`config.mk`:
```
export PLATFORM = asap7
export DESIGN_NAME = cv32e41s_rvfi_mem_tracker
export DESIGN_NICKNAME = d
export VERILOG_FILES = /design/src/rtl/cv32e41s_rvfi_mem_tracker_pkg.sv /design/src/rtl/cv32e41s_rvfi_mem_tracker_scan.sv /design/src/rtl/cv32e41s_rvfi_mem_tracker.sv
export SDC_FILE = /design/constraint.sdc
export NUM_CORES = 1
export LEC_CHECK = 0
export ABC_AREA = 1
export BUFFER_PORTS_ARGS = -buffer_cell BUFx2_ASAP7_75t_R
export CORE_ASPECT_RATIO = 0.6
export CORE_MARGIN = 2.5
export CORE_UTILIZATION = 55
export CORNER = TC
export CTS_CLUSTER_DIAMETER = 20
export DETAILED_ROUTE_END_ITERATION = 12
export PLACE_DENSITY = 0.88
export RECOVER_POWER = 50
export SLEW_MARGIN = 20
export SYNTH_ARGS = -nofsm -noshare
export SYNTH_HDL_FRONTEND = slang
export SYNTH_SLANG_ARGS = --single-unit
```
`constraint.sdc`:
```
# times in ps, capacitances in fF
create_clock -name clk -period 420 [get_ports clk]
set_input_delay 42 -clock clk [delete_from_list [all_inputs] [get_ports clk]]
set_output_delay 42 -clock clk [all_outputs]
set_load 3 [all_outputs]
```
`src/rtl/cv32e41s_rvfi_mem_tracker_pkg.sv`:
```
// Types shared by the RVFI data-side memory tracker: OBI request payload, block reasons, trace record.
// Pure type/constant package; no logic, no latency, no flow control.
// Record seq field is fixed at 16 bits; narrower tags are zero-extended, wider ones truncated.
package cv32e41s_rvfi_mem_tracker_pkg;

    typedef struct packed {
        logic [31:0] addr;
        logic        we;
        logic [3:0]  be;
        logic [31:0] wdata;
        logic [2:0]  prot;
    } obi_data_req_t;

    typedef enum logic [1:0] {
        MEM_ERR_IO_ALIGN = 2'd0,
        MEM_ERR_ATOMIC   = 2'd1,
        MEM_ERR_PMP      = 2'd2
    } mem_err_t;

    typedef struct packed {
        obi_data_req_t req;
        logic [31:0]   rdata;
        logic          bus_err;
        logic          blocked;
        mem_err_t      err_type;
        logic [15:0]   seq;
    } rvfi_mem_rec_t;

endpackage

```
`src/rtl/cv32e41s_rvfi_mem_tracker_scan.sv`:
```
// Finds the oldest live, incomplete queue entry by priority scan starting at rd_ptr.
// Purely combinational, zero latency.
// No flow control; found=0 when every live entry is already complete.
module cv32e41s_rvfi_mem_tracker_scan #(
    parameter int DEPTH = 4,
    localparam int PW = $clog2(DEPTH),
    localparam int CW = $clog2(DEPTH + 1)
) (
    input  logic [DEPTH-1:0] complete,
    input  logic [PW-1:0]    rd_ptr,
    input  logic [CW-1:0]    count,
    output logic             found,
    output logic [PW-1:0]    idx
);

    // Walk from youngest to oldest so the last hit (closest to rd_ptr) wins.
    always_comb begin
        found = 1'b0;
        idx   = '0;
        for (int i = DEPTH - 1; i >= 0; i--) begin
            if ((CW'(i) < count) && !complete[rd_ptr + PW'(i)]) begin
                found = 1'b1;
                idx   = rd_ptr + PW'(i);
            end
        end
    end

endmodule

```
`src/rtl/cv32e41s_rvfi_mem_tracker.sv`:
```
// In-order tracker pairing data-side OBI requests with responses/block outcomes into RVFI memory records.
// Latency: a record is presented the cycle after its completing push or response; outputs depend on state only.
// Backpressure: head is held while out_ready_i=0; pushes while full are dropped and flagged (overflow_o).
// Optional response timeout enabled by defining CV32E41S_RVFI_MEM_TRACKER_TIMEOUT_EN.
module cv32e41s_rvfi_mem_tracker
    import cv32e41s_rvfi_mem_tracker_pkg::*;
#(
    parameter int DEPTH          = 4,
    parameter int SEQ_W          = 16,
    parameter int TIMEOUT_CYCLES = 1024
) (
    input  logic                       clk,
    input  logic                       rst,
    input  logic                       req_valid_i,
    input  obi_data_req_t              req_payload_i,
    input  logic                       req_blocked_i,
    input  mem_err_t                   req_err_type_i,
    input  logic                       rsp_valid_i,
    input  logic [31:0]                rsp_rdata_i,
    input  logic                       rsp_err_i,
    output logic                       out_valid_o,
    input  logic                       out_ready_i,
    output rvfi_mem_rec_t              out_record_o,
    output logic                       full_o,
    output logic                       empty_o,
    output logic [$clog2(DEPTH+1)-1:0] outstanding_o,
    output logic                       overflow_o,
    output logic                       underflow_o,
    output logic                       timeout_o
);

    localparam int PW = $clog2(DEPTH);
    localparam int CW = $clog2(DEPTH + 1);

    logic [PW-1:0]    wr_ptr, rd_ptr;
    logic [CW-1:0]    count, outstanding;
    logic [SEQ_W-1:0] seq_cnt;
    logic [DEPTH-1:0] cplt;
    logic             overflow_q, underflow_q;

    obi_data_req_t    req_mem   [DEPTH];
    logic [SEQ_W-1:0] seq_mem   [DEPTH];
    mem_err_t         err_mem   [DEPTH];
    logic [31:0]      rdata_mem [DEPTH];
    logic [DEPTH-1:0] blk_mem, berr_mem;

    logic          full, empty, push, push_bus, pop, rsp_ok, tgt_found;
    logic [PW-1:0] tgt_idx;

    cv32e41s_rvfi_mem_tracker_scan #(.DEPTH(DEPTH)) u_scan (
        .complete (cplt),
        .rd_ptr   (rd_ptr),
        .count    (count),
        .found    (tgt_found),
        .idx      (tgt_idx)
    );

    assign full     = (count == CW'(DEPTH));
    assign empty    = (count == '0);
    assign push     = req_valid_i & ~full;
    assign push_bus = push & ~req_blocked_i;
    // An entry pushed this cycle is outside count, so it can never be the response target.
    assign rsp_ok   = rsp_valid_i & tgt_found & (outstanding != '0);
    assign pop      = out_valid_o & out_ready_i;

    always_ff @(posedge clk or posedge rst) begin
        if (rst) begin
            wr_ptr      <= '0;
            rd_ptr      <= '0;
            count       <= '0;
            outstanding <= '0;
            seq_cnt     <= '0;
            cplt        <= '0;
            overflow_q  <= 1'b0;
            underflow_q <= 1'b0;
        end else begin
            wr_ptr      <= wr_ptr + PW'(push);
            rd_ptr      <= rd_ptr + PW'(pop);
            count       <= count + CW'(push) - CW'(pop);
            outstanding <= outstanding + CW'(push_bus) - CW'(rsp_ok);
            seq_cnt     <= seq_cnt + SEQ_W'(push);
            if (push)
                cplt[wr_ptr] <= req_blocked_i;
            if (rsp_ok)
                cplt[tgt_idx] <= 1'b1;
            if (req_valid_i && full)
                overflow_q <= 1'b1;
            if (rsp_valid_i && !rsp_ok)
                underflow_q <= 1'b1;
        end
    end

    // Payload storage needs no reset: it is only observed through complete, live entries.
    always_ff @(posedge clk) begin
        if (push) begin
            req_mem[wr_ptr]   <= req_payload_i;
            seq_mem[wr_ptr]   <= seq_cnt;
            blk_mem[wr_ptr]   <= req_blocked_i;
            err_mem[wr_ptr]   <= req_blocked_i ? req_err_type_i : MEM_ERR_IO_ALIGN;
            rdata_mem[wr_ptr] <= '0;
            berr_mem[wr_ptr]  <= 1'b0;
        end
        if (rsp_ok) begin
            rdata_mem[tgt_idx] <= rsp_rdata_i;
            berr_mem[tgt_idx]  <= rsp_err_i;
        end
    end

    assign out_valid_o = ~empty & cplt[rd_ptr];

    always_comb begin
        out_record_o = '0;
        if (out_valid_o) begin
            out_record_o.req      = req_mem[rd_ptr];
            out_record_o.rdata    = rdata_mem[rd_ptr];
            out_record_o.bus_err  = berr_mem[rd_ptr];
            out_record_o.blocked  = blk_mem[rd_ptr];
            out_record_o.err_type = err_mem[rd_ptr];
            out_record_o.seq      = 16'(seq_mem[rd_ptr]);
        end
    end

    assign full_o        = full;
    assign empty_o       = empty;
    assign outstanding_o = outstanding;
    assign overflow_o    = overflow_q;
    assign underflow_o   = underflow_q;

`ifdef CV32E41S_RVFI_MEM_TRACKER_TIMEOUT_EN
    localparam int TW = $clog2(TIMEOUT_CYCLES + 1);

    logic [TW-1:0] tmo_cnt, tmo_nxt;
    logic          timeout_q;

    // Counter saturates at the limit so the flag condition stays stable while stalled.
    always_comb begin
        tmo_nxt = tmo_cnt;
        if (rsp_valid_i || (outstanding == '0))
            tmo_nxt = '0;
        else if (tmo_cnt != TW'(TIMEOUT_CYCLES))
            tmo_nxt = tmo_cnt + TW'(1);
    end

    always_ff @(posedge clk or posedge rst) begin
        if (rst) begin
            tmo_cnt   <= '0;
            timeout_q <= 1'b0;
        end else begin
            tmo_cnt <= tmo_nxt;
            if (tmo_nxt == TW'(TIMEOUT_CYCLES))
                timeout_q <= 1'b1;
        end
    end

    assign timeout_o = timeout_q;
`else
    assign timeout_o = 1'b0;
`endif

endmodule

```
==> results.cfg <==
[global_route]
grt_pass1_wl_um = 13370
grt_use_total = 0.1056
grt-ovfl-total = 0
grt_pass1_vias = 24805
grt_start_max_net_pins = 107

[finish]
mostFrequentLayoutCells = AO21x1 (615), BUFx2 (512), DFFHQNx1 (496)
num-fill-cells = 2518
area_growth_pct = 20.37
final_common_cell = AO21x1
final_nets = 3284
n_antenna_cell = 0
drive_gt1_frac = 0.3079
instances_no_fill = 3369

[timing]
slew_viol_final = 0
setup_ws_ps = -40.60
setup_viol = 253
skew_ps = 10.61
fmax_mhz = 2171
fin_crit_ps = 460.6
relSlewSlack = 0.4116
finalHoldViolCount = 0
tightest_slew_ps = 188.3
rsz0062_at_grt = true
fin_crit_sh = 1.097

[critical_path]
critical_path_class = flop to flop
rr_worst_depth = 14
crit_slowest_cell = DFFASRHQNx1
r2r_setup_slack_ps = -41
cp.arrival_ps = 547
max_stage_delay_ps = 67
cp_cell_sequence = BUFx6f > BUFx4f > BUFx3 > NAND2x1 > OAI21x1 > OAI21x1 > NOR2x2 > OAI21x1 > NAND2x1 > AOI21x1 > BUFx6f > BUFx24 > NAND3x1 > OAI21x1
r2r-start = rd_ptr[0]
endpoint_kind = flop
worstSetupStartpointType = flop
r2r_end = rdata_mem[1][29]
critical_path_required_ps = 506
cp_common_cell = OAI21x1
critPathMaxFanout = 34

[detailed_routing]
drtIter0Drc = 522
m4WireLength_um = 1284
avgRoutedWirePerCell_um = 2.803
route.detailed.drc = 0
viasPerCell = 8.056
dr.pass1.iters = 5
drtAntennaViolNets = 0
wirelength_um = 9443
vias = 27140
dr_wl_m3_um = 4743
wl_m2_um = 3097

[yosys]
avgSynthCellArea_um2 = 0.1385
synth_area_leader_cell = DFFHQNx1
yosys_warnings = 1
synthCells = 2629
synth_seq_area_share = 0.4306
ys_top_cells_by_area = DFFHQNx1 (40%), AO21x1 (15%), NOR2x1 (9.1%)
synth_top_area_share = 0.3972
synth_seq_cells = 528
ys_types = 32
synth_area_um2 = 364.1

[placed_design]
place_congestion = 0.5533
post-dp-hpwl_um = 5115
place_inst = 2882
portBuffers = 244

[run_status]
violations = negative setup slack
status = finished, violations left

[clock_tree]
cts.reportedPaths.clkPinSlew_ps = 24
htree_levels = 1
cts_buffers = 26
clock-sinks = 528
cts_tree = built
cts.root.buffer_cell = BUFx8
cts.path.max_buffers = 3
clock_latency_ps = 99

[min_path]
min_delay_path_depth = 5
whs_endpoint = rdata_mem[0][1]
hp-class = input pin to flop
min-delay-start = rsp_rdata_i[1]

[die]
die-area_um2 = 952.7
pin_count = 246
coreArea_um2 = 653.5
die_x_um = 38.22
die_y_um = 24.93
num_rows = 73
initial_core_util = 0.5571

[job]
drv_cap = 0
-- sequential cells by signal, indices dropped and copies added, names as in the netlist, 3 cells and up --
register       flops
rdata_mem        128
cplt               4
seq_mem           64
err_mem            8
seq_cnt           16
req_mem          288
count              3
blk_mem            4
berr_mem           4
outstanding_o      3
-- layer usage --
layer	vias to the layer above	track usage	part of all wire
M1	9937	-	-
M2	14743	0.2384	0.33
M3	2167	0.2259	0.50
M4	293	0.02608	0.14
M5	0	0.01954	0.034
M6	0	0	0
M7	-	0	0
-- through the flow --
stage / hold WS, ps / util / setup TNS, ps / worst slack (ps) / cell area [um^2]
floorplan: 49.21 / - / 0 / 64.06 / 365.4
global placement: 50.56 / 0.5749 / 0 / 19.44 / 375.7
detailed placement: 50.86 / 0.5749 / 0 / 16.17 / 375.7
CTS: 2.347 / 0.6467 / -1545 / -17.93 / 422.6
global route: 2.729 / 0.6706 / -6839 / -49.05 / 438.2
finish: 8.121 / 0.6706 / -3779 / -40.60 / 438.2
-- kinds of logic (layout without fill, tap and decap cells) --
logic type               Yosys count  count (layout)  share of synthesized area
adder cells (fa/ha/maj)            2               2                   0.001121
flip-flops                       528             528                     0.4306
XOR/XNOR                          24              24                    0.01057
AND/OR/NAND/NOR                  583             584                     0.1693
buffers and inverters            322             847                    0.06840
AO/OA/AOI/OAI                   1168            1168                     0.3198
other                              2              33                  0.0002403
-- layout make-up --
cell class	instances	area, um^2	area share
Tap cell	183	5.336	0.01218
Sequential cell	528	156.8	0.3577
Clock inverter	8	0.7727	0.001763
Multi-Input combinational cell	1778	184.9	0.4218
Tie cell	33	1.443	0.003294
Timing Repair Buffer	735	75.50	0.1723
Timing Repair inverter	1	0.1166	0.0002662
Inverter	66	3.237	0.007386
Clock buffer	37	10.21	0.02329
-- worst max-delay path, delay by kind of cell, from the launching register on --
| family | cells | cell delay [ps] |
|---|---|---|
| compound gates | 5 | 124 |
| buf+inv | 5 | 132 |
| flops | 1 | 67 |
| simple gates | 4 | 85 |
-- worst max-delay path by stage --
stage               from                to  cells past startpoint
6_report       rd_ptr[0]  rdata_mem[1][29]                     14
5_1_grt        rd_ptr[0]  rdata_mem[1][29]                     14
4_1_cts        rd_ptr[0]  out_record_o[29]                      9
3_5_place_dp   rd_ptr[0]   rdata_mem[1][6]                      9
3_3_place_gp   rd_ptr[0]  rdata_mem[1][29]                      9
2_1_floorplan   count[2]       berr_mem[2]                     10
-- what timing repair did --
item                                    4_1_cts  5_1_grt
endpoints found under the setup margin      125      279
gates cloned                                 13       27
hold buffers                                366        0
resized for setup                           134      197
endpoints found under the hold margin       468        0
pin swaps                                    27       43
setup buffers                                19       22
-- synth_stat cells, drive strengths merged --
cell / n
NAND3: 137
TIELO: 1
OR3: 10
DFFASRHQN: 32
AOI21: 260
OA21: 131
OAI21: 161
AND4: 2
NAND2: 34
AO21: 615
FA: 2
INV: 66
TIEHI: 1
DFFHQN: 496
XOR2: 24
AOI211: 1
NOR2: 382
AND3: 8
BUF: 256
NOR3: 1
AND2: 9
Power is left out: the tool's default activity adds up to more than one toggle a clock period on the data nets, which glitch-free logic cannot reach.
